The PDK used here is ASAP7 with modified .lib files: the timing, capacitance and power values were changed, while the .lef, .gds and wire RC files are unchanged. All results below are for the modified .lib, and differ from what the original PDK gives.

### src/rtl/control_sequencer.sv
// control_sequencer: hardwired Mini SRC control unit.
// Fetches one instruction at a time (with a bounded memory-ready wait), then
// sequences register-format ALU, nop, halt and optional mul/div instructions.
// Optional feature macro: CONTROL_SEQUENCER_MULDIV_EN enables the mul/div path
// (EXEC6, lo_in/hi_in). Without it, mul/div opcodes are treated as illegal.

module control_sequencer #(
    parameter int unsigned TIMEOUT_CYCLES = 15
) (
    input  logic        clock,
    input  logic        clear,
    input  logic        start,
    input  logic [31:0] ir,
    input  logic        mem_ready,
    output logic        pc_out,
    output logic        mar_in,
    output logic        inc_pc,
    output logic        z_in,
    output logic        zlow_out,
    output logic        zhigh_out,
    output logic        pc_in,
    output logic        mem_read,
    output logic        mdr_in,
    output logic        mdr_out,
    output logic        ir_in,
    output logic        y_in,
    output logic        lo_in,
    output logic        hi_in,
    output logic        gra,
    output logic        grb,
    output logic        grc,
    output logic        r_in,
    output logic        r_out,
    output logic [4:0]  alu_op,
    output logic        running,
    output logic        illegal,
    output logic        bus_err,
    output logic [31:0] retired
);

    typedef enum logic [3:0] {
        S_IDLE,
        S_FETCH0,
        S_FETCH1,
        S_FETCH2,
        S_EXEC3,
        S_EXEC4,
        S_EXEC5,
        S_EXEC6,
        S_HALT
    } state_e;

    localparam logic [4:0] OP_ALU_MAX = 5'b01000;
    localparam logic [4:0] OP_MUL     = 5'b01111;
    localparam logic [4:0] OP_DIV     = 5'b10000;
    localparam logic [4:0] OP_NOP     = 5'b11001;
    localparam logic [4:0] OP_HALT    = 5'b11010;

    // Value of the wait counter during the last FETCH1 cycle allowed before timeout.
    localparam logic [7:0] WAIT_LAST  = 8'(TIMEOUT_CYCLES - 1);

    state_e      state_q, state_d;
    logic [7:0]  wait_q, wait_d;
    logic        illegal_q, illegal_d;
    logic        bus_err_q, bus_err_d;
    logic [31:0] retired_q, retired_d;
    logic        retire;

    logic [4:0]  opcode;
    logic        op_alu;
    logic        op_muldiv;
    logic        op_nop;
    logic        op_halt;
    logic        unused_ir_bits;

    assign opcode         = ir[31:27];
    assign unused_ir_bits = ^ir[26:0];

    assign op_alu  = (opcode <= OP_ALU_MAX);
    assign op_nop  = (opcode == OP_NOP);
    assign op_halt = (opcode == OP_HALT);
`ifdef CONTROL_SEQUENCER_MULDIV_EN
    assign op_muldiv = (opcode == OP_MUL) || (opcode == OP_DIV);
`else
    assign op_muldiv = 1'b0;
`endif

    // State register, fetch wait counter, sticky flags and retire counter.
    always_ff @(posedge clock or negedge clear) begin
        if (!clear) begin
            state_q   <= S_IDLE;
            wait_q    <= '0;
            illegal_q <= 1'b0;
            bus_err_q <= 1'b0;
            retired_q <= '0;
        end else begin
            // NOTE: non-blocking assignments so every register samples the
            // pre-edge values of the others, independent of statement order.
            state_q   <= state_d;
            wait_q    <= wait_d;
            illegal_q <= illegal_d;
            bus_err_q <= bus_err_d;
            retired_q <= retired_d;
        end
    end

    // Next-state logic: sequencing, fetch timeout, decode and retirement.
    always_comb begin
        // NOTE: every variable gets a default before the case so no path
        // leaves one unassigned, which would otherwise infer a latch.
        state_d   = state_q;
        wait_d    = wait_q;
        illegal_d = illegal_q;
        bus_err_d = bus_err_q;
        retire    = 1'b0;

        case (state_q)
            S_IDLE, S_HALT: begin
                if (start) state_d = S_FETCH0;
            end
            S_FETCH0: begin
                state_d = S_FETCH1;
                wait_d  = '0;
            end
            S_FETCH1: begin
                // Data arriving on the timeout edge still wins.
                if (mem_ready) begin
                    state_d = S_FETCH2;
                end else if (wait_q == WAIT_LAST) begin
                    bus_err_d = 1'b1;
                    state_d   = S_HALT;
                end else begin
                    wait_d = wait_q + 8'd1;
                end
            end
            S_FETCH2: begin
                state_d = S_EXEC3;
            end
            S_EXEC3: begin
                if (op_alu || op_muldiv) begin
                    state_d = S_EXEC4;
                end else if (op_nop) begin
                    retire  = 1'b1;
                    state_d = S_FETCH0;
                end else if (op_halt) begin
                    retire  = 1'b1;
                    state_d = S_HALT;
                end else begin
                    illegal_d = 1'b1;
                    state_d   = S_FETCH0;
                end
            end
            S_EXEC4: begin
                state_d = S_EXEC5;
            end
            S_EXEC5: begin
                if (op_muldiv) begin
                    state_d = S_EXEC6;
                end else begin
                    retire  = 1'b1;
                    state_d = S_FETCH0;
                end
            end
            S_EXEC6: begin
                retire  = 1'b1;
                state_d = S_FETCH0;
            end
            default: begin
                state_d = S_IDLE;
            end
        endcase
    end

    // Saturating count of completed instructions.
    always_comb begin
        retired_d = retired_q;
        if (retire && (retired_q != 32'hFFFF_FFFF)) retired_d = retired_q + 32'd1;
    end

    // Moore strobe decode of the state register.
    always_comb begin
        pc_out    = 1'b0;
        mar_in    = 1'b0;
        inc_pc    = 1'b0;
        z_in      = 1'b0;
        zlow_out  = 1'b0;
        zhigh_out = 1'b0;
        pc_in     = 1'b0;
        mem_read  = 1'b0;
        mdr_in    = 1'b0;
        mdr_out   = 1'b0;
        ir_in     = 1'b0;
        y_in      = 1'b0;
        lo_in     = 1'b0;
        hi_in     = 1'b0;
        gra       = 1'b0;
        grb       = 1'b0;
        grc       = 1'b0;
        r_in      = 1'b0;
        r_out     = 1'b0;
        alu_op    = 5'd0;

        case (state_q)
            S_FETCH0: begin
                pc_out = 1'b1;
                mar_in = 1'b1;
                inc_pc = 1'b1;
                z_in   = 1'b1;
            end
            S_FETCH1: begin
                zlow_out = 1'b1;
                mem_read = 1'b1;
                mdr_in   = 1'b1;
                // Only the first wait cycle loads PC, so it advances once.
                pc_in    = (wait_q == 8'd0);
            end
            S_FETCH2: begin
                mdr_out = 1'b1;
                ir_in   = 1'b1;
            end
            S_EXEC3: begin
                if (op_alu || op_muldiv) begin
                    grb   = 1'b1;
                    r_out = 1'b1;
                    y_in  = 1'b1;
                end
            end
            S_EXEC4: begin
                grc    = 1'b1;
                r_out  = 1'b1;
                z_in   = 1'b1;
                alu_op = opcode;
            end
            S_EXEC5: begin
                zlow_out = 1'b1;
                if (op_muldiv) begin
`ifdef CONTROL_SEQUENCER_MULDIV_EN
                    lo_in = 1'b1;
`endif
                end else begin
                    gra  = 1'b1;
                    r_in = 1'b1;
                end
            end
            S_EXEC6: begin
`ifdef CONTROL_SEQUENCER_MULDIV_EN
                zhigh_out = 1'b1;
                hi_in     = 1'b1;
`endif
            end
            default: begin
            end
        endcase
    end

    assign running = (state_q != S_IDLE) && (state_q != S_HALT);
    assign illegal = illegal_q;
    assign bus_err = bus_err_q;
    assign retired = retired_q;

endmodule
### config.mk
export PLATFORM = asap7
export DESIGN_NAME = control_sequencer
export DESIGN_NICKNAME = d
export VERILOG_FILES = /design/src/rtl/control_sequencer.sv
export SDC_FILE = /design/constraint.sdc
export NUM_CORES = 1
export LEC_CHECK = 0
export BC_NLDM_LIB_FILES = /design/modified/asap7sc7p5t_AO_RVT_FF_nldm_211120.lib /design/modified/asap7sc7p5t_INVBUF_RVT_FF_nldm_220122.lib /design/modified/asap7sc7p5t_OA_RVT_FF_nldm_211120.lib /design/modified/asap7sc7p5t_SIMPLE_RVT_FF_nldm_211120.lib /design/modified/asap7sc7p5t_SEQ_RVT_FF_nldm_220123.lib
export BUFFER_PORTS_ARGS = -buffer_cell BUFx2_ASAP7_75t_R
export CORE_AREA = 1 1 12.6 12.8
export CORNER = BC
export CTS_CLUSTER_DIAMETER = 15
export DETAILED_ROUTE_END_ITERATION = 12
export DIE_AREA = 0 0 13.6 13.8
export SYNTH_ARGS = -nofsm -noshare
export SYNTH_HDL_FRONTEND = slang
export SYNTH_SLANG_ARGS = --single-unit
### constraint.sdc
# times in ps, capacitances in fF
create_clock -name clock -period 415 [get_ports clock]
set_input_delay 62.25 -clock clock [delete_from_list [all_inputs] [get_ports clock]]
set_output_delay 62.25 -clock clock [all_outputs]
set_load 5 [all_outputs]
### asap7_excerpts/config.mk
# From asap7/config.mk (excerpt)
# The design's config.mk overrides what is set with ?=.
export DONT_USE_CELLS          = *x1p*_ASAP7* *xp*_ASAP7*
export DONT_USE_CELLS          += SDF* ICG*
export PLACE_DENSITY ?= 0.60
export MIN_ROUTING_LAYER       ?= M2
export MIN_CLK_ROUTING_LAYER   ?= M4
export MAX_ROUTING_LAYER       ?= M7
### asap7_excerpts/tech.lef
# From asap7/lef/asap7_tech_1x_201209.lef (excerpt)
LAYER M2
  TYPE ROUTING ;
  DIRECTION HORIZONTAL ;
  WIDTH 0.018 ;
  PITCH 0.045 0.036 ;
END M2
LAYER M3
  TYPE ROUTING ;
  DIRECTION VERTICAL ;
  PITCH 0.036 ;
  WIDTH 0.018 ;
END M3
LAYER M4
  TYPE ROUTING ;
  DIRECTION HORIZONTAL ;
  PITCH 0.048 ;
  WIDTH 0.024 ;
END M4
LAYER M5
  TYPE ROUTING ;
  DIRECTION VERTICAL ;
  PITCH 0.048 ;
  WIDTH 0.024 ;
END M5
LAYER M6
  TYPE ROUTING ;
  DIRECTION HORIZONTAL ;
  PITCH 0.064 ;
  WIDTH 0.032 ;
END M6
LAYER M7
  TYPE ROUTING ;
  DIRECTION VERTICAL ;
  PITCH 0.064 ;
  WIDTH 0.032 ;
  TYPE ROUTING ;
  DIRECTION VERTICAL ;
END M7
# From asap7/lef/asap7sc7p5t_28_R_1x_220121a.lef (excerpt)
SITE asap7sc7p5t
  CLASS CORE ;
  SIZE 0.054 BY 0.270 ;
END asap7sc7p5t
### asap7_excerpts/setRC.tcl
# From asap7/setRC.tcl (excerpt)
# kohm/um and fF/um, for estimates until the routed wires are extracted.
set_layer_rc -layer M2 -resistance 4.62311E-02 -capacitance 1.84542E-01
set_layer_rc -layer M3 -resistance 3.63251E-02 -capacitance 1.53955E-01
set_layer_rc -layer M4 -resistance 2.03083E-02 -capacitance 1.89434E-01
set_layer_rc -layer M5 -resistance 1.93005E-02 -capacitance 1.71593E-01
set_layer_rc -layer M6 -resistance 1.18619E-02 -capacitance 1.76146E-01
set_layer_rc -layer M7 -resistance 1.25311E-02 -capacitance 1.47030E-01
set_wire_rc -signal -resistance 3.23151E-02 -capacitance 1.73323E-01
set_wire_rc -clock -resistance 5.13971E-02 -capacitance 1.44549E-01
### asap7_excerpts/modified/cells.lib
/* modified .lib: these are not the original PDK's values */
/* Excerpt of the modified library that the flow read. Cells: for some kinds of gate, the type with
   the most instances after synthesis. It also covers part of the worst setup path after synthesis.
   Some of that path's arcs have their delay table, with only the index points near the path's slews
   and loads. Of an arc's conditions, only those that set its delay on the path are kept. Further
   tables are examples, with their first few index points only. Units and nominal conditions, the
   same in each file, are given once. Everything else is left out. */
/* /design/modified/asap7sc7p5t_AO_RVT_FF_nldm_211120.lib (modified) */
library (asap7sc7p5t_AO_RVT_FF_nldm_211120) {
  delay_model : table_lookup;
  capacitive_load_unit (1,ff);
  leakage_power_unit : "1pW";
  time_unit : "1ps";
  voltage_unit : "1V";
  nom_voltage : 0.77;
  lu_table_template (delay_template_7x7_x1) {
    variable_1 : input_net_transition;
    variable_2 : total_output_net_capacitance;
  }
  cell (AOI21x1_ASAP7_75t_R) {
    area : 0.11664;
    leakage_power () {
      value : 54.131;
    }
    pin (Y) {
      direction : output;
      function : "(!A1 * !B) + (!A2 * !B)";
      max_capacitance : 23.04;
      timing () {
        related_pin : "A1";
        timing_sense : negative_unate;
        timing_type : combinational;
        cell_rise (delay_template_7x7_x1) {
          index_1 ("5, 10");
          index_2 ("0.36, 0.72, 1.44");
          values ( \
            "8.05699, 9.4559, 12.1213", \
            "9.32627, 10.8814, 13.593" \
          );
        }
      }
    }
    pin (A1) {
      direction : input;
      capacitance : 1.40096;
    }
    pin (A2) {
      direction : input;
      capacitance : 1.23144;
    }
    pin (B) {
      direction : input;
      capacitance : 1.40303;
    }
  }
}
/* /design/modified/asap7sc7p5t_INVBUF_RVT_FF_nldm_220122.lib (modified) */
library (asap7sc7p5t_INVBUF_RVT_FF_nldm_211120) {
  lu_table_template (delay_template_7x7_x1) {
    variable_1 : input_net_transition;
    variable_2 : total_output_net_capacitance;
  }
  power_lut_template (power_template_7x7_x1) {
    variable_1 : input_transition_time;
    variable_2 : total_output_net_capacitance;
  }
  cell (BUFx2_ASAP7_75t_R) {
    area : 0.0729;
    leakage_power () {
      value : 72.1922;
    }
    pin (Y) {
      direction : output;
      function : "A";
      max_capacitance : 92.16;
    }
    pin (A) {
      direction : input;
      capacitance : 0.617435;
    }
  }
  cell (BUFx6f_ASAP7_75t_R) {
    area : 0.1458;
    pin (Y) {
      direction : output;
      function : "A";
      max_capacitance : 184.32;
      timing () {
        related_pin : "A";
        timing_sense : positive_unate;
        timing_type : combinational;
        cell_rise (delay_template_7x7_x1) {
          index_1 ("20, 40, 80");
          index_2 ("2.88, 5.76, 11.52");
          values ( \
            "17.4311, 19.3801, 22.7142", \
            "21.3905, 23.3942, 26.8118", \
            "26.5254, 28.648, 32.1797" \
          );
        }
      }
    }
    pin (A) {
      direction : input;
      capacitance : 1.42648;
    }
  }
  cell (INVx1_ASAP7_75t_R) {
    area : 0.04374;
    leakage_power () {
      value : 26.093;
    }
    pin (Y) {
      direction : output;
      function : "!A";
      max_capacitance : 46.08;
      timing () {
        related_pin : "A";
        timing_sense : negative_unate;
        timing_type : combinational;
        cell_rise (delay_template_7x7_x1) {
          index_1 ("5, 10, 20");
          index_2 ("0.72, 1.44, 2.88");
          values ( \
            "4.83918, 6.67921, 10.2823", \
            "6.21629, 8.24607, 11.8329", \
            "8.16516, 10.8613, 15.1098" \
          );
        }
      }
      internal_power () {
        related_pin : "A";
        rise_power (power_template_7x7_x1) {
          index_1 ("5, 10, 20");
          index_2 ("0.72, 1.44, 2.88");
          values ( \
            "0.129575, 0.13345, 0.13663", \
            "0.124758, 0.12709, 0.129451", \
            "0.126441, 0.127352, 0.128112" \
          );
        }
      }
    }
    pin (A) {
      direction : input;
      capacitance : 0.834134;
    }
  }
}
/* /design/modified/asap7sc7p5t_OA_RVT_FF_nldm_211120.lib (modified) */
library (asap7sc7p5t_OA_RVT_FF_nldm_211120) {
  lu_table_template (delay_template_7x7_x1) {
    variable_1 : input_net_transition;
    variable_2 : total_output_net_capacitance;
  }
  cell (OA21x2_ASAP7_75t_R) {
    area : 0.10206;
    pin (Y) {
      direction : output;
      function : "(A1 * B) + (A2 * B)";
      max_capacitance : 92.16;
      timing () {
        related_pin : "B";
        timing_sense : positive_unate;
        timing_type : combinational;
        when : "(A1 * !A2)";
        cell_rise (delay_template_7x7_x1) {
          index_1 ("20, 40");
          index_2 ("1.44, 2.88");
          values ( \
            "19.4995, 22.1216", \
            "22.3644, 25.0549" \
          );
        }
      }
    }
    pin (A1) {
      direction : input;
      capacitance : 0.507053;
    }
    pin (A2) {
      direction : input;
      capacitance : 0.531762;
    }
    pin (B) {
      direction : input;
      capacitance : 0.521783;
    }
  }
  cell (OAI21x1_ASAP7_75t_R) {
    area : 0.11664;
    leakage_power () {
      value : 64.1022;
    }
    pin (Y) {
      direction : output;
      function : "(!A1 * !A2) + (!B)";
      max_capacitance : 46.08;
    }
    pin (A1) {
      direction : input;
      capacitance : 1.01615;
    }
    pin (A2) {
      direction : input;
      capacitance : 0.884714;
    }
    pin (B) {
      direction : input;
      capacitance : 1.13069;
    }
  }
}
/* /design/modified/asap7sc7p5t_SIMPLE_RVT_FF_nldm_211120.lib (modified) */
library (asap7sc7p5t_SIMPLE_RVT_FF_nldm_250407) {
  lu_table_template (delay_template_7x7) {
    variable_1 : input_net_transition;
    variable_2 : total_output_net_capacitance;
  }
  power_lut_template (power_template_7x7) {
    variable_1 : input_transition_time;
    variable_2 : total_output_net_capacitance;
  }
  cell (AND3x1_ASAP7_75t_R) {
    area : 0.08748;
    cell_leakage_power : 41.9135;
    leakage_power () {
      value : 41.9135;
    }
    pin (Y) {
      direction : output;
      function : "(A * B * C)";
      max_capacitance : 46.08;
      timing () {
        related_pin : "A";
        timing_sense : positive_unate;
        timing_type : combinational;
        cell_rise (delay_template_7x7) {
          index_1 ("5, 10, 20");
          index_2 ("0.72, 1.44");
          values ( \
            "21.9671, 25.5373", \
            "23.7184, 27.2688", \
            "27.1898, 30.7588" \
          );
        }
      }
    }
    pin (A) {
      direction : input;
      capacitance : 0.79052;
    }
    pin (B) {
      direction : input;
      capacitance : 0.741061;
    }
    pin (C) {
      direction : input;
      capacitance : 0.780955;
    }
  }
  cell (NAND2x1_ASAP7_75t_R) {
    area : 0.08748;
    cell_leakage_power : 55.4973;
    leakage_power () {
      value : 55.4973;
    }
    pin (Y) {
      direction : output;
      function : "(!A) + (!B)";
      max_capacitance : 46.08;
    }
    pin (A) {
      direction : input;
      capacitance : 1.25162;
    }
    pin (B) {
      direction : input;
      capacitance : 1.25344;
    }
  }
  cell (NAND2x2_ASAP7_75t_R) {
    area : 0.1458;
    pin (Y) {
      direction : output;
      function : "(!A) + (!B)";
      max_capacitance : 92.16;
      timing () {
        related_pin : "B";
        timing_sense : negative_unate;
        timing_type : combinational;
        cell_rise (delay_template_7x7) {
          index_1 ("20, 40, 80");
          index_2 ("5.76, 11.52");
          values ( \
            "26.9979, 39.1065", \
            "35.5699, 49.762", \
            "47.8535, 66.5037" \
          );
        }
      }
    }
    pin (A) {
      direction : input;
      capacitance : 2.43494;
    }
    pin (B) {
      direction : input;
      capacitance : 2.57724;
    }
  }
  cell (NOR2x1_ASAP7_75t_R) {
    area : 0.08748;
    cell_leakage_power : 35.7809;
    leakage_power () {
      value : 35.7809;
    }
    pin (Y) {
      direction : output;
      function : "(!A * !B)";
      max_capacitance : 46.08;
      timing () {
        related_pin : "A";
        timing_sense : negative_unate;
        timing_type : combinational;
        cell_rise (delay_template_7x7) {
          index_1 ("5, 10");
          index_2 ("0.72, 1.44, 2.88");
          values ( \
            "9.95342, 12.7246, 18.1447", \
            "11.7413, 14.6009, 20.0481" \
          );
        }
      }
    }
    pin (A) {
      direction : input;
      capacitance : 1.20928;
    }
    pin (B) {
      direction : input;
      capacitance : 1.22565;
    }
  }
  cell (OR4x1_ASAP7_75t_R) {
    area : 0.10206;
    cell_leakage_power : 44.3886;
    leakage_power () {
      value : 44.3886;
    }
    pin (Y) {
      direction : output;
      function : "(A) + (B) + (C) + (D)";
      max_capacitance : 46.08;
    }
    pin (A) {
      direction : input;
      capacitance : 0.801455;
    }
    pin (B) {
      direction : input;
      capacitance : 0.748647;
    }
    pin (C) {
      direction : input;
      capacitance : 0.747047;
    }
    pin (D) {
      direction : input;
      capacitance : 0.76914;
    }
  }
  cell (OR5x1_ASAP7_75t_R) {
    area : 0.11664;
    pin (Y) {
      direction : output;
      function : "(A) + (B) + (C) + (D) + (E)";
      max_capacitance : 46.08;
      timing () {
        related_pin : "C";
        timing_sense : positive_unate;
        timing_type : combinational;
        cell_rise (delay_template_7x7) {
          index_1 ("10, 20");
          index_2 ("1.44, 2.88");
          values ( \
            "27.5544, 33.8776", \
            "32.0647, 38.3776" \
          );
        }
      }
      timing () {
        related_pin : "E";
        timing_sense : positive_unate;
        timing_type : combinational;
        cell_fall (delay_template_7x7) {
          index_1 ("10, 20, 40");
          index_2 ("1.44, 2.88");
          values ( \
            "55.3973, 63.4508", \
            "57.6701, 65.7123", \
            "61.4024, 69.4529" \
          );
        }
      }
    }
    pin (A) {
      direction : input;
      capacitance : 0.692155;
    }
    pin (B) {
      direction : input;
      capacitance : 0.637423;
    }
    pin (C) {
      direction : input;
      capacitance : 0.634978;
    }
    pin (D) {
      direction : input;
      capacitance : 0.635474;
    }
    pin (E) {
      direction : input;
      capacitance : 0.685212;
    }
  }
  cell (TIEHIx1_ASAP7_75t_R) {
    area : 0.04374;
    cell_leakage_power : 0.942682;
    leakage_power () {
      value : 0.942682;
    }
    pin (H) {
      direction : output;
      function : "1";
    }
  }
  cell (XNOR2x2_ASAP7_75t_R) {
    area : 0.16038;
    cell_leakage_power : 100.337;
    leakage_power () {
      value : 100.337;
    }
    pin (Y) {
      direction : output;
      function : "(A * B) + (!A * !B)";
      max_capacitance : 92.16;
      timing () {
        related_pin : "A";
        timing_sense : non_unate;
        timing_type : combinational;
        cell_rise (delay_template_7x7) {
          index_1 ("5, 10");
          index_2 ("1.44, 2.88, 5.76");
          values ( \
            "21.7721, 24.1528, 28.4272", \
            "22.9852, 25.3717, 29.6417" \
          );
        }
      }
      internal_power () {
        related_pin : "B";
        rise_power (power_template_7x7) {
          index_1 ("5, 10");
          index_2 ("1.44, 2.88");
          values ( \
            "1.15313, 1.17133", \
            "1.14212, 1.15923" \
          );
        }
      }
    }
    pin (A) {
      direction : input;
      capacitance : 1.24458;
    }
    pin (B) {
      direction : input;
      capacitance : 1.16649;
    }
  }
}
/* /design/modified/asap7sc7p5t_SEQ_RVT_FF_nldm_220123.lib (modified) */
library (asap7sc7p5t_SEQ_RVT_FF_nldm_220123) {
  lu_table_template (delay_template_7x7) {
    variable_1 : input_net_transition;
    variable_2 : total_output_net_capacitance;
  }
  power_lut_template (passive_power_template_7x1) {
    variable_1 : input_transition_time;
  }
  cell (DFFASRHQNx1_ASAP7_75t_R) {
    area : 0.37908;
    leakage_power () {
      value : 143.003;
    }
    pin (QN) {
      direction : output;
      function : "IQN";
      max_capacitance : 46.08;
      timing () {
        related_pin : "CLK";
        timing_sense : non_unate;
        timing_type : rising_edge;
        cell_fall (delay_template_7x7) {
          index_1 ("5, 10");
          index_2 ("1.44, 2.88, 5.76");
          values ( \
            "50.5509, 58.4457, 70.4874", \
            "52.4724, 60.3681, 72.4061" \
          );
        }
      }
    }
    pin (CLK) {
      direction : input;
      capacitance : 0.608814;
      internal_power () {
        when : "(!D * !RESETN * !SETN * !QN)";
        rise_power (passive_power_template_7x1) {
          index_1 ("5, 10, 20");
          values ( \
            "0.264255, 0.260431, 0.256728" \
          );
        }
      }
    }
    pin (D) {
      direction : input;
      capacitance : 0.754349;
    }
    pin (RESETN) {
      direction : input;
      capacitance : 0.97152;
    }
    pin (SETN) {
      direction : input;
      capacitance : 1.409;
    }
    ff (IQN,IQNN) {
      clear : "!SETN";
      clocked_on : "CLK";
      next_state : "!D";
      preset : "!RESETN";
    }
  }
}
(results with the modified .lib)
* Word-level counts from Yosys, hierarchy flattened
Index checks and enable logic that the tools add are counted.
Storage, ports and cells: flip-flop bits (word level) 46, word-level logic and storage cells 69, output and inout bits 59, bits in read-only memories 0, memories 0, latch bits 0, input bits 36, bits in writable memories 0
Operators by class: multiply operators 0, divide/modulo/power cells 0, mux-type cells 26, shifts and indexed selects 0, equality and inequality tests 17, bitwise operators 4, add/subtract/negate cells 2, $lt $le $gt $ge 1, reduce and logical (&&, ||, !) cells 14
Operators by type and width (count):
- $add 32x1->32 const B | 1
- $ne 32x32->1 const B | 1
- $pmux 4 s7 | 1
- $mux 4 | 6
- $eq 4x3->1 const B | 4
- $mux 8 | 2
- $pmux 8 s2 | 1
- $mux 1 | 13
- $eq 5x5->1 const B | 2
- $add 8x1->8 const B | 1
- $eq 4x2->1 const B | 2
- $eq 8x4->1 const B | 1
- $logic_not 8->1 | 1
- $reduce_or 2->1 | 4
- $ne 2x2->1 const B | 3
- $reduce_and 3->1 | 2
- $le 5x4->1 const B | 1
- $mux 5 | 1
- $eq 4x1->1 const B | 1
- $eq 4x4->1 const B | 1
- $logic_not 4->1 | 1
- $ne 4x4->1 const B | 1
- $not 1->1 | 4
- $pmux 1 s2 | 2
- other kinds (6) | 7

* Depth between registers and ports, before layout
word-level depth 6, depth in mapped cells 9, depth with buffers taken out 6

* Least setup slack after synthesis
Ideal clock, no wire load.
kind flip-flop to flip-flop, start reg retired_q[1], in the netlist retired[1], end reg retired_q[22], in the netlist retired[22], buffers on the path 2, stages on the path, launching flop included 9, path slack 33.3 ps, period minus slack after synthesis 381.7 ps, arrival time 363.3 ps, data required time 396.6 ps, path through DFFASRHQNx1 > OR5x1 > BUFx3 > OR4x1 > OR5x1 > NAND2x2 > BUFx6f > OR5x1 > OA21x2
Between the ends: cells in the longest elaborated chain, start to end 2
Ends and longest elaborated chain:
- from (decl) | RTL line 66 | logic [31:0] retired_q, retired_d;
- from (signal assigned) | RTL line 103 | retired_q <= retired_d;
- parallel branches: the longest is 2 deep, another holds $add 32x1->32
Parallel ways; which one is timed is not known. A chain may end at the register's enable or synchronous reset.

* Worst setup path in the final report
start reg retired_q[16], in the netlist retired[16], end reg retired_q[4], in the netlist retired[4]
Between the ends: cells in the longest elaborated chain, start to end 2
Ends and longest elaborated chain:
- $ne 32x32->1 | RTL line 177 | if (retire && (retired_q != 32'hFFFF_FFFF)) retired_d = retired_q + 32'd1;
- $logic_and 1x1->1 | RTL line 177
No other way between the ends.

* The excerpt's cells in the synthesized netlist
Cells by type:
- DFFASRHQNx1 | count 46, area 17.438 µm²
- INVx1 | count 45, area 1.968 µm²
- BUFx2 | count 23, area 1.677 µm²
- AND3x1 | count 19, area 1.662 µm²
- XNOR2x2 | count 15, area 2.406 µm²
- OR4x1 | count 14, area 1.429 µm²
- NOR2x1 | count 11, area 0.962 µm²
- AOI21x1 | count 8, area 0.933 µm²
- OAI21x1 | count 8, area 0.933 µm²
- OR5x1 | count 8, area 0.933 µm²
- OA21x2 | count 8, area 0.816 µm²
- NAND2x1 | count 8, area 0.700 µm²
- BUFx6f | count 1, area 0.146 µm²
- NAND2x2 | count 1, area 0.146 µm²
- TIEHIx1 | count 1, area 0.044 µm²
- types not in the excerpt (20) | count 67, area 7.013 µm²
- total | count 283, area 39.206 µm²

* Worst setup path after synthesis, arc by arc
Ideal clock, no wire load.
Launch: kind flip-flop to flip-flop, launch clock arrival 0.0 ps
Arc by arc:
- DFFASRHQNx1 | pins CLK->QN, transitions rise->fall, input slew 0.0 ps, output load 4.74 fF, arc delay 64.3 ps
- OR5x1 | pins B->Y, transitions fall->fall, input slew 44.5 ps, output load 0.74 fF, arc delay 55.4 ps
- BUFx3 | pins A->Y, transitions fall->fall, input slew 18.8 ps, output load 6.34 fF, arc delay 24.3 ps
- OR4x1 | pins A->Y, transitions fall->fall, input slew 15.8 ps, output load 2.09 fF, arc delay 45.7 ps
- OR5x1 | pins E->Y, transitions fall->fall, input slew 26.6 ps, output load 2.58 fF, arc delay 65.3 ps
- NAND2x2 | pins B->Y, transitions fall->rise, input slew 33.7 ps, output load 5.97 fF, arc delay 33.4 ps
- BUFx6f | pins A->Y, transitions rise->rise, input slew 40.6 ps, output load 8.80 fF, arc delay 25.3 ps
- OR5x1 | pins C->Y, transitions rise->rise, input slew 14.9 ps, output load 1.75 fF, arc delay 31.1 ps
- OA21x2 | pins B->Y, transitions rise->rise, input slew 21.9 ps, output load 0.75 fF, arc delay 18.5 ps
At the end point: arrival time 363.3 ps, data required time 396.6 ps, path slack 33.3 ps

(results with the modified .lib)
==> summary.md <==
| Metric | Value |
|---|---|
| HPWL Detailed | 582 um |
| DR vias | 2859 |
| Outcome | finished clean |
| Dpl ws | 13.4 ps |
| Most common cell after layout, fill and taps aside | BUFx2 |
| Crit path capture type | flip-flop |
| Commonest cells after routing, fill and taps aside | 65 x BUFx2, 46 x DFFASRHQNx1, 46 x TIEHIx1 |
| Clk sinks | 46 |
| Gpl congestion | 0.531 |
| GRT Residual Overflow | 0 |
| Row count | 43 |
| Initial core utilization | 29.2% |
| Fmax | 2630 MHz |
| Slew Viols, Final | 0 |
| Clock Tree Root | BUFx4 |
| Slowest stage cell, crit path | DFFASRHQNx1 |
| Synth Area per Inst | 0.139 sq um |
| Critical Path AT | 418 ps |
| Total global-route track usage | 5.24% |
| Critical Path RT | 452 ps |
| CP dominant cell by count | OR5x1 |
| DRT iter0 DRCs | 42 |
| VDD IR-drop max | 3.23 mV |
| Critical Path, Cell by Cell | OR4x1 -> OR2x2 -> OR5x1 -> NAND2x2 -> BUFx6f -> OR5x1 -> XNOR2x2 |
| Worst Hold Class | in2async |
| R2r setup slk | 34 ps |
| #FFs+latches synth | 46 |
| Drt first pass iters | 2 |
| Mapped Area | 39.2 sq um |
| R2R cell count | 7 |
| Vias in the first global route | 2721 |
| M3 wire len | 371 um |
| Worst setup SP type | flip-flop |
| # IOs | 95 |
| Minimum clock period | 381 ps |
| Post_cts resized | 0 |
| Synthesis-to-layout area growth | 23.4% |
| Clock Latency Late Sink | 51 ps |
| Setup TNS | 0 ps |
| Worst Tran Pin Value | 203 ps |
| Fraction of registers with async set or reset after synthesis | 100% |
| Clock power frac | 18.2% |
| R2r endpoint | retired[4] |
| Sequential fraction of the synthesis area | 44.5% |
| Seq pwr share | 30.6% |
| P_int | 239 uW |
| Largest net degree at the start of global routing | 47 |
| # DRC | 0 |
| Die H | 13.8 um |
| Most used DFF post-synth | DFFASRHQNx1 |
| Sw Share | 53.3% |
| H-Tree Depth | 2 |
| WL/cell | 1.63 um |
| Worst-case clock buffer depth | 2 |
| Setup WS post-layout | 34.5 ps |
| Routed wl M4 | 87 um |
| Logic pwr share | 51.2% |
| Die W | 13.6 um |
| M2 wire length | 297 um |
| Clock skew | 2.98 ps |
| Clk pin slew, worst setup/hold paths | 24 ps |
| Core area | 134 sq um |
| Worst rel slew slack | 36.7% |
| Die area | 188 sq um |
| Global-route wire length before repair | 1260 um |
| Setup-failing EPs final | 0 |
| CTS tree | built |
| Num CTS Buffers | 5 |
| Type of the worst setup path | reg2reg |
| Max Cap Viol | 0 |
| Final WL | 776 um |
| Vias per cell | 6.02 |
| Unrepaired setup endpoints after global routing | no |
| Tcrit/Tclk final | 91.7% |
| Critical path peak fanout | 16 |
| Remaining antenna violation count after routing | 0 |
| P_leak | 0.0200 uW |
| CP max stage delay | 74 ps |
| Synthesized instance count | 283 |
| Sw power | 273 uW |
| YS warnings | 1 |
| R2R Path Start | retired[16] |
| Layout cell share with drive strength beyond 1 | 36.8% |
| Final #Nets | 424 |
| Port bufs | 64 |
| Cell Pwr Density | 10600 mW/mm^2 |
| N_diodes | 0 |
| Final-report hold violation count | 0 |
| Yosys cell types | 35 |
-- routing by layer --
layer	GRT usage, %	part of all wire (%)	vias up
M1	-	-	1092
M2	11.3	38	1564
M3	9.99	48	171
M4	3.08	11	32
M5	1.47	2.6	0
M6	0	0	0
M7	0	0	-
-- cells by family after synthesis --
kind of cell,share of synthesized area (%)
AOI/OAI and AO/OA,10.6
xor gates and xnor gates,7.36
buffers and inverters,10.1
DFF,44.5
other,0.223
and+or+nand+nor,27.3
-- timing repair --
action | in CTS | in global routing
setup buffers | 0 | 2
endpoints found under the setup margin | 0 | 1
hold buffers | 0 | 0
-- power groups by stage --
stage | Clock, uW | Combinational (uW) | Sequential [uW]
after global placement | 0 | 259 | 160
after floorplan | 0 | 239 | 141
after global routing | 102 | 274 | 159
after CTS | 96.9 | 261 | 156
after detailed placement | 0 | 260 | 159
final | 93.3 | 262 | 157
-- cell usage after synthesis (2+ instances only) --
library cell  count  area share (%)
DFFASRHQNx1      46              44
INVx1            45             5.0
BUFx2            23             4.3
AND3x1           19             4.2
XNOR2x2          15             6.1
OR4x1            14             3.6
OR3x1            13             2.9
NOR2x1           11             2.5
AND2x2           10             2.2
AOI21x1           8             2.4
NAND2x1           8             1.8
OA21x2            8             2.1
OAI21x1           8             2.4
OR5x1             8             2.4
OR2x2             7             1.6
AO21x1            5             1.1
AND4x1            4             1.0
OA211x2           4             1.2
OR3x4             3             1.0
XOR2x2            3             1.2
AND5x1            2            0.60
AO32x1            2            0.60
BUFx3             2            0.45
NOR3x1            2            0.82
OR3x2             2            0.52
OR4x2             2            0.60
-- worst max-delay path, delay by kind of cell, from the launching register on --
| family | cells | cell delay (ps) |
|---|---|---|
| buffers and inverters | 1 | 25 |
| DFF | 1 | 74 |
| and+or+nand+nor | 5 | 237 |
| xor gates and xnor gates | 1 | 24 |
-- sequential cells by signal (all words and copies together) (netlist names) --
name and count:
retired 32, wait_q 8, state_q 4, bus_err 1, illegal 1
-- final cells by class --
class / instances / area [sq um]
inverter: 45 / 1.97
multi-input combinational: 164 / 17.7
timing repair buffer: 77 / 5.86
clock buffer: 7 / 0.700
clock inverter: 1 / 0.0583
fill: 654 / 85.8
sequential: 46 / 17.4
tie: 49 / 2.14
tap: 86 / 2.51
-- stage by stage --
step / cells / cell area [sq um] / power [uW] / hold slack (ps) / util, %
after floorplan: 330 / 41.3 / 380 / 41.1 / -
after global placement: 465 / 47.4 / 419 / 46.0 / 35.3
after detailed placement: 465 / 47.4 / 420 / 45.9 / 35.3
after CTS: 473 / 48.2 / 515 / 44.1 / 35.9
after global routing: 475 / 48.4 / 534 / 43.2 / 36.1
final: 475 / 48.4 / 512 / 42.9 / 36.1
-- worst max path at each step --
stage | from | cells past startpoint | end
final | retired[16] | 7 | retired[4]
after global routing | retired[8] | 7 | retired[4]
after CTS | retired[16] | 6 | retired[4]
after detailed placement | retired[6] | 6 | retired[4]
after global placement | retired[6] | 6 | retired[4]
after floorplan | retired[1] | 8 | retired[22]
(Power assumes the default switching activity.)
